**config.mk**
```make
export PLATFORM = asap7
export DESIGN_NAME = mold_msg_deframer
export DESIGN_NICKNAME = d
export VERILOG_FILES = /design/src/rtl/mold_pkg.sv /design/src/rtl/mold_msg_deframer.sv
export SDC_FILE = /design/constraint.sdc
export NUM_CORES = 2
export LEC_CHECK = 0
export BUFFER_PORTS_ARGS = -buffer_cell BUFx2_ASAP7_75t_R
export CORE_UTILIZATION = 51
export CORNER = BC
export DETAILED_ROUTE_END_ITERATION = 8
export PLACE_DENSITY = 0.73
export SKIP_CTS_REPAIR_TIMING = 1
export SLEW_MARGIN = 20
export SYNTH_ARGS = -nofsm -noshare
export SYNTH_HDL_FRONTEND = slang
export SYNTH_SLANG_ARGS = --single-unit
```
**constraint.sdc**
```tcl
# times in ps, capacitances in fF
create_clock -name clkIn -period 370 [get_ports clkIn]
set_input_delay 37 -clock clkIn [delete_from_list [all_inputs] [get_ports clkIn]]
set_output_delay 37 -clock clkIn [all_outputs]
set_load 1 [all_outputs]
```
**src/rtl/mold_pkg.sv**
```systemverilog
// Shared types and constants for the MoldUDP64 message deframer.
package mold_pkg;

   localparam int unsigned MOLD_HDR_BYTES = 20;
   localparam int unsigned MOLD_SEQ_OFS   = 10;
   localparam int unsigned MOLD_CNT_OFS   = 18;
   localparam int unsigned MSG_LEN_W      = 16;
   localparam int unsigned SEQ_W          = 64;

   localparam logic [MSG_LEN_W-1:0] MOLD_CNT_EOS = 16'hFFFF;

   typedef enum logic [2:0] {
      ST_IDLE,
      ST_HDR,
      ST_LEN_HI,
      ST_LEN_LO,
      ST_BODY
   } moldState_t;

   // Heartbeat (0) and end-of-session (0xFFFF) headers carry no message blocks.
   function automatic logic isNoMsgCnt(input logic [MSG_LEN_W-1:0] cnt);
      return (cnt == '0) || (cnt == MOLD_CNT_EOS);
   endfunction

endpackage

```
**src/rtl/mold_msg_deframer.sv**
```systemverilog
// MoldUDP64 payload deframer: emits one left-aligned message per msgValidOut pulse.
// Optional sequence-gap detection is built when MOLD_SEQ_CHECK_EN is defined.
module mold_msg_deframer
   import mold_pkg::*;
#(
   parameter int unsigned MAX_MSG_BYTES = 48
) (
   input  logic                         clkIn,
   input  logic                         rstIn,
   input  logic                         byteValidIn,
   input  logic [7:0]                   byteIn,
   input  logic                         frameStartIn,
   output logic                         msgValidOut,
   output logic [MAX_MSG_BYTES*8-1:0]   msgDataOut,
   output logic [MSG_LEN_W-1:0]         msgLenOut,
   output logic                         msgTruncOut,
   output logic [SEQ_W-1:0]             msgSeqOut,
   output logic                         seqGapOut,
   output logic                         frameErrOut
);

   localparam int unsigned DATA_W = MAX_MSG_BYTES * 8;

   localparam logic [MSG_LEN_W-1:0] SEQ_FIRST = MSG_LEN_W'(MOLD_SEQ_OFS);
   localparam logic [MSG_LEN_W-1:0] CNT_FIRST = MSG_LEN_W'(MOLD_CNT_OFS);
   localparam logic [MSG_LEN_W-1:0] HDR_LAST  = MSG_LEN_W'(MOLD_HDR_BYTES - 1);
   localparam logic [MSG_LEN_W-1:0] MAX_LEN   = MSG_LEN_W'(MAX_MSG_BYTES);

   moldState_t             state;
   logic [MSG_LEN_W-1:0]   idx;        // byte index, shared by HDR and BODY
   logic [MSG_LEN_W-1:0]   msgCnt;     // messages remaining in the frame
   logic [MSG_LEN_W-1:0]   msgLen;
   logic [SEQ_W-1:0]       curSeq;     // header sequence, advanced per emitted message
   logic [DATA_W-1:0]      msgBuf;

   logic                   accept_c;
   logic [MSG_LEN_W-1:0]   cntFull_c;
   logic [MSG_LEN_W-1:0]   lenFull_c;
   logic [DATA_W-1:0]      bodyBuf_c;
   logic                   emit_c;

   assign accept_c  = byteValidIn && !frameStartIn;
   assign cntFull_c = {msgCnt[7:0], byteIn};
   assign lenFull_c = {msgLen[15:8], byteIn};

   // Body buffer with the current byte merged in; bytes past the buffer are dropped.
   always_comb begin
      bodyBuf_c = msgBuf;
      for (int unsigned i = 0; i < MAX_MSG_BYTES; i++) begin
         if (idx == MSG_LEN_W'(i)) begin
            bodyBuf_c[(MAX_MSG_BYTES-1-i)*8 +: 8] = byteIn;
         end
      end
   end

   assign emit_c = accept_c &&
                   (((state == ST_LEN_LO) && (lenFull_c == '0)) ||
                    ((state == ST_BODY) && (idx == MSG_LEN_W'(msgLen - 16'd1))));

   always_ff @(posedge clkIn) begin
      if (rstIn) begin
         state       <= ST_IDLE;
         idx         <= '0;
         msgCnt      <= '0;
         msgLen      <= '0;
         curSeq      <= '0;
         msgBuf      <= '0;
         msgValidOut <= 1'b0;
         msgDataOut  <= '0;
         msgLenOut   <= '0;
         msgTruncOut <= 1'b0;
         msgSeqOut   <= '0;
         frameErrOut <= 1'b0;
      end else begin
         msgValidOut <= 1'b0;
         frameErrOut <= 1'b0;

         if (byteValidIn && frameStartIn) begin
            // A frame start always restarts parsing; mid-frame it aborts the frame.
            if (state != ST_IDLE) begin
               frameErrOut <= 1'b1;
            end
            state <= ST_HDR;
            idx   <= 16'd1;
         end else if (byteValidIn) begin
            unique case (state)
               ST_IDLE: begin
               end
               ST_HDR: begin
                  if ((idx >= SEQ_FIRST) && (idx < CNT_FIRST)) begin
                     curSeq <= {curSeq[SEQ_W-9:0], byteIn};
                  end else if (idx >= CNT_FIRST) begin
                     msgCnt <= cntFull_c;
                  end
                  if (idx == HDR_LAST) begin
                     idx   <= '0;
                     state <= isNoMsgCnt(cntFull_c) ? ST_IDLE : ST_LEN_HI;
                  end else begin
                     idx <= idx + 16'd1;
                  end
               end
               ST_LEN_HI: begin
                  msgLen <= {byteIn, 8'h00};
                  msgBuf <= '0;
                  state  <= ST_LEN_LO;
               end
               ST_LEN_LO: begin
                  msgLen <= lenFull_c;
                  idx    <= '0;
                  state  <= ST_BODY;
               end
               ST_BODY: begin
                  msgBuf <= bodyBuf_c;
                  idx    <= idx + 16'd1;
               end
               default: begin
                  state <= ST_IDLE;
               end
            endcase

            // Message completion overrides the per-state next state.
            if (emit_c) begin
               msgValidOut <= 1'b1;
               msgSeqOut   <= curSeq;
               curSeq      <= curSeq + 64'd1;
               msgCnt      <= msgCnt - 16'd1;
               state       <= (msgCnt == 16'd1) ? ST_IDLE : ST_LEN_HI;
               if (state == ST_BODY) begin
                  msgDataOut  <= bodyBuf_c;
                  msgLenOut   <= msgLen;
                  msgTruncOut <= (msgLen > MAX_LEN);
               end else begin
                  msgDataOut  <= '0;
                  msgLenOut   <= '0;
                  msgTruncOut <= 1'b0;
               end
            end
         end
      end
   end

`ifdef MOLD_SEQ_CHECK_EN
   logic [SEQ_W-1:0] expSeq;
   logic             expValid;
   logic             hdrDone_c;

   assign hdrDone_c = accept_c && (state == ST_HDR) && (idx == HDR_LAST);

   // Expected next sequence is committed only when a header completes.
   always_ff @(posedge clkIn) begin
      if (rstIn) begin
         expSeq    <= '0;
         expValid  <= 1'b0;
         seqGapOut <= 1'b0;
      end else begin
         seqGapOut <= 1'b0;
         if (hdrDone_c) begin
            if (expValid && (curSeq != expSeq)) begin
               seqGapOut <= 1'b1;
            end
            expSeq   <= curSeq + ((cntFull_c == MOLD_CNT_EOS) ? 64'd0 : SEQ_W'(cntFull_c));
            expValid <= 1'b1;
         end
      end
   end
`else
   assign seqGapOut = 1'b0;
`endif

endmodule

```
# Word-level counts from Yosys, hierarchy flattened
# Index checks and enable logic that the tools add are counted.
[op_classes]
add_sub_neg = 4
bitwise = 3
n_eq_ne = 59
order_cmp = 4
mux = 73
n_reduce_logical = 36
[ops]
columns = ["operator", "count"]
rows = [
  ["$pmux 384 s2", 1],
  ["$mux 384", 1],
  ["$mux 8", 48],
  ["$eq 16x5->1 const B", 16],
  ["$eq 16x6->1 const B", 16],
  ["$mux 64", 3],
  ["$eq 16x4->1 const B", 8],
  ["$mux 16", 6],
  ["$add 64x1->64 const B", 1],
  ["$eq 16x3->1 const B", 4],
  ["$logic_not 16->1", 3],
  ["$pmux 16 s3", 1],
  ["$eq 16x1->1 const B", 2],
  ["$eq 16x2->1 const B", 2],
  ["$pmux 16 s2", 1],
  ["$sub 16x1->16 const B", 2],
  ["$add 16x1->16 const B", 1],
  ["$eq 16x16->1", 1],
  ["$eq 16x16->1 const B", 1],
  ["$ge 16x4->1 const B", 1],
  ["$ge 16x5->1 const B", 1],
  ["$gt 16x6->1 const B", 1],
  ["$lt 16x5->1 const B", 1],
  ["$reduce_and 3->1", 5],
  ["other kinds (25)", 52],
]
[totals]
inputBits = 12
reg_bits = 966
output_inout_bits = 468

# Longest topological paths before layout
[depth]
depth_word = 8
mapped_depth = 14
mapped_depth_nobuf = 9

# Worst setup path before layout
# OpenSTA, ideal clock, no wires.
[synth_path]
kind = "register to register"
from = "reg curSeq[0]"
to = "reg curSeq[59]"
required_time_ps = 354.6
t_arrival_ps = 338.1
path_stages_with_launch = 12
path_slack_ps = 16.5
setup_time_ps = 15.4
path_buffers = 2
path_cell_list = "DFFHQNx1 OR3x2 OR5x1 BUFx6f OR4x2 OR3x1 BUFx6f OR3x1 OR5x1 OR3x1 NAND3x1 AND4x2"
[synth_via]
elab_chain_cells = 2
[synth_rtl]
columns = ["item", "line_no", "rtl"]
rows = [
  ["start: declaration", "mold_msg_deframer.sv:33", "logic [SEQ_W-1:0] curSeq;"],
  ["start signal: assignment", "mold_msg_deframer.sv:91", "curSeq <= {curSeq[SEQ_W-9:0], byteIn};"],
  ["start signal: assignment", "mold_msg_deframer.sv:125", "curSeq <= curSeq + 64'd1;"],
  ["$add 64x1->64", "mold_msg_deframer.sv:125", ""],
  ["$mux 64", "mold_msg_deframer.sv:122", "if (emit_c) begin"],
]
# No other way between the ends.
# A chain may end at the register's enable or synchronous reset.

# Worst setup path in the final report
[layout_path]
from = "reg msgLen[0]"
to = "reg curSeq[19]"
[layout_via]
elab_chain_cells = 7
elab_cells_between_ends = 9
classes_between = "add/sub (1); eq/ne (1); mux (1); reduce/logical (6)"
[layout_rtl]
columns = ["item", "line_no", "rtl"]
rows = [
  ["start: declaration", "mold_msg_deframer.sv:32", "logic [MSG_LEN_W-1:0] msgLen;"],
  ["start signal: assignment", "mold_msg_deframer.sv:103", "msgLen <= {byteIn, 8'h00};"],
  ["start signal: assignment", "mold_msg_deframer.sv:108", "msgLen <= lenFull_c;"],
  ["$sub 16x1->16 *", "mold_msg_deframer.sv:58", "((state == ST_BODY) && (idx == MSG_LEN_W'(msgLen - 16'd1))));"],
  ["$eq 16x16->1 *", "mold_msg_deframer.sv:58", ""],
  ["$logic_and 1x1->1 *", "mold_msg_deframer.sv:58", ""],
  ["$logic_or 1x1->1 *", "mold_msg_deframer.sv:57", "(((state == ST_LEN_LO) && (lenFull_c == '0)) ||"],
  ["$logic_and 1x1->1 *", "mold_msg_deframer.sv:56", "assign emit_c = accept_c &&"],
  ["$reduce_bool 2->1 (no source line)", "--", ""],
  ["$reduce_and 4->1 (no source line)", "--", ""],
]
# Mark *: on every way between the ends. The rest lies on a longest branch, timed or not.

==> flow_metrics.py <==
metrics = {
    "run_status": {
        "status": "finished, violations left",
        "violations": "negative setup slack",
    },
    "placement": {
        "gp_congestion": 0.5756,
        "hpwl_mm": 10.54,
        "io_buffers": 478,
        "post-place-cells": 5740,
    },
    "setup_path": {
        "critPathLaunchType": "register",
        "crit_required_ps": 435,
        "critical_path_class": "register to register",
        "reg2reg_from": "msgLen[0]",
        "r2r_cells": 11,
        "end_kind": "register",
        "worst-path-max-fanout": 51,
        "cp.arrival_ps": 439,
        "r2r_setup_slack_ps": -4,
        "r2r-end": "curSeq[19]",
    },
    "yosys": {
        "yosys_warnings": 1,
        "netlist_top_cells_count": "1248 x OA211x2, 966 x DFFHQNx1, 906 x NAND2x1",
        "synth_ff_type": "DFFHQNx1",
        "synthCells": 5336,
        "synth-seq-cells": 966,
        "yosysSeqAreaShare": 0.4139,
        "synth_top_area_share": 0.4139,
        "synth_area_leaders": "DFFHQNx1 41%, OA211x2 21%, NAND2x1 12%",
        "yosysTopAreaCell": "DFFHQNx1",
        "netlist_area_um2": 680.5,
        "avgSynthCellArea_um2": 0.1275,
        "synthDistinctLibCells": 42,
        "syn_nets": 5348,
        "async_reset_ff_frac": 0,
        "yosysMostFrequentCell": "OA211x2",
    },
    "drt": {
        "dr.pass1.iters": 6,
        "wl_m4_mm": 1.693,
        "via_per_inst": 8.391,
        "m3_wirelength_mm": 7.815,
        "drt-initial-drc-count": 1575,
        "vias": 49065,
        "ant_nets": 0,
        "post_drt_wl_per_cell_um": 2.785,
        "routedLengthm2_mm": 6.392,
        "drc": 0,
        "wl_mm": 16.28,
    },
    "layout": {
        "drive_gt1_frac": 0.4703,
        "area_growth_pct": 6.747,
        "fin_nets": 5482,
        "final_cells": 5847,
        "antennaDiodeCount": 0,
    },
    "min_path": {
        "hold_path_end": "state[2]",
        "worstHoldPathCells": 5,
        "hp-class": "primary input to register",
        "min_from": "byteValidIn",
    },
    "clock_network": {
        "htree_levels": 2,
        "cts_tree": "built",
        "cts-root-buf": "BUFx8",
        "clock_sinks": 966,
        "clk_path_buf_depth": 3,
        "clk_pin_slew_ps": 18,
        "clock_latency_ps": 84,
        "cts_inserted_buffers": 50,
    },
    "floorplan": {
        "num_rows": 134,
        "start_util": 0.5160,
        "die_h_um": 38.53,
        "core-area_um2": 1319,
        "die_area_um2": 1484,
        "io_pins": 480,
        "dieWidth_um": 38.53,
    },
    "pwr": {
        "powerDensity_nw_per_um2": 9989,
        "p_total_mw": 7.257,
        "vdd_drop_max_uv": 6384,
        "leakagePower_nw": 536.9,
    },
    "timing": {
        "timing_hold_violations_final": 0,
        "slew_viol_final": 0,
        "max_freq_mhz": 2675,
        "finClkSkew_ps": 11.03,
        "min_period_ps": 373.9,
        "slew_headroom": 0.1902,
        "setup_viol": 3,
        "fin_crit_sh": 1.010,
        "worst_slack_ps": -3.851,
        "worstMarginPinSlew_ps": 259.1,
    },
    "global_routing": {
        "grt_pass1_vias": 42286,
        "grt_max_degree": 124,
        "track_usage": 0.1248,
        "grt_pass1_wl_mm": 24.17,
        "gr-total-overflow": 0,
    },
    "job": {
        "cap_violations": 0,
    },
}
[where the power goes]
group | total [mW] | switching [mW] | leakage, nW | internal, mW
clock | 3.18 | 1.49 | 23.1 | 1.69
sequential | 3.93 | 0.00161 | 159 | 3.93
combinational | 0.146 | 0.120 | 354 | 0.0256
[kinds of logic after synthesis]
logic type | synth area share
compound gates | 0.2567
xor+xnor | 0.008956
buf+inv | 0.09571
flops | 0.4139
other cells | 0.00006428
simple gates | 0.2247
[routing by layer]
| layer | vias up | part of all wire | GRT usage |
|---|---|---|---|
| M1 | 18441 | - | - |
| M2 | 27052 | 0.39 | 0.3131 |
| M3 | 3174 | 0.48 | 0.2489 |
| M4 | 398 | 0.10 | 0.02779 |
| M5 | 0 | 0.023 | 0.01905 |
| M6 | 0 | 0 | 0 |
| M7 | - | 0 | 0 |
[critical path, stage by stage (launching register included)]
cell      delay (ps)
DFFHQNx1          43
BUFx3             23
AND3x1            21
XNOR2x2           26
OR5x1             38
OR2x2             19
OR5x1             32
OA33x2            37
BUFx24            26
OR3x1             34
OA21x2            14
AOI21x1            8
[layout make-up]
| class | instances | area, µm² |
|---|---|---|
| timing repair buffer | 639 | 52.17 |
| clock inverter | 19 | 3.310 |
| fill | 6616 | 592.3 |
| inverter | 550 | 24.09 |
| clock buffer | 74 | 21.40 |
| multi-input combinational | 3262 | 333.9 |
| tie | 1 | 0.04374 |
| tap | 336 | 9.798 |
| sequential | 966 | 281.7 |
[state kept, by name, summed over array words and instances (netlist names)]
register     flops
curSeq          64
frameErrOut      1
idx             16
msgBuf         384
msgCnt          16
msgDataOut     384
msgLen          16
msgLenOut       16
msgSeqOut       64
msgTruncOut      1
msgValidOut      1
state            3
[stage by stage]
step / area [µm²] / hold slack [ps] / TNS [ps] / setup WS (ps) / utilization
5_1_grt: 726.4 / 3.047 / -0.1932 / -0.1932 / 0.5508
4_1_cts: 725.0 / -26.91 / 0 / 6.813 / 0.5497
2_1_floorplan: 680.5 / 39.04 / 0 / 16.54 / -
3_5_place_dp: 700.2 / 41.76 / 0 / 15.07 / 0.5310
6_report: 726.4 / 7.856 / -7.981 / -3.851 / 0.5508
3_3_place_gp: 700.2 / 41.98 / 0 / 14.02 / 0.5310
[worst max-delay path by stage]
stage	start	to
2_1_floorplan	curSeq[0]	curSeq[59]
3_3_place_gp	msgLen[3]	msgCnt[10]
3_5_place_dp	msgLen[3]	msgCnt[10]
4_1_cts	msgLen[3]	msgCnt[1]
5_1_grt	msgLen[2]	msgDataOut[338]
6_report	msgLen[0]	curSeq[19]
[cells in the final DEF (no fill, tap or decap), types with 14 or more instances in the layout]
cell type / Yosys / final
AND3x1: 46 / 45
OA21x2: 77 / 77
DFFHQNx1: 966 / 966
BUFx3: 7 / 116
OR3x1: 117 / 116
BUFx16f: 0 / 49
AO21x1: 64 / 64
OR5x1: 15 / 15
XNOR2x2: 29 / 29
NAND2x1: 906 / 906
OAI21x1: 28 / 28
INVx1: 550 / 549
AOI21x1: 45 / 45
AND2x2: 46 / 46
BUFx6f: 4 / 35
AO32x1: 14 / 14
NOR2x1: 53 / 53
OA211x2: 1248 / 1248
AND4x1: 22 / 22
OR2x2: 423 / 423
OR4x1: 51 / 51
BUFx2: 547 / 486
Note: power is estimated with default switching activity, not from simulation.
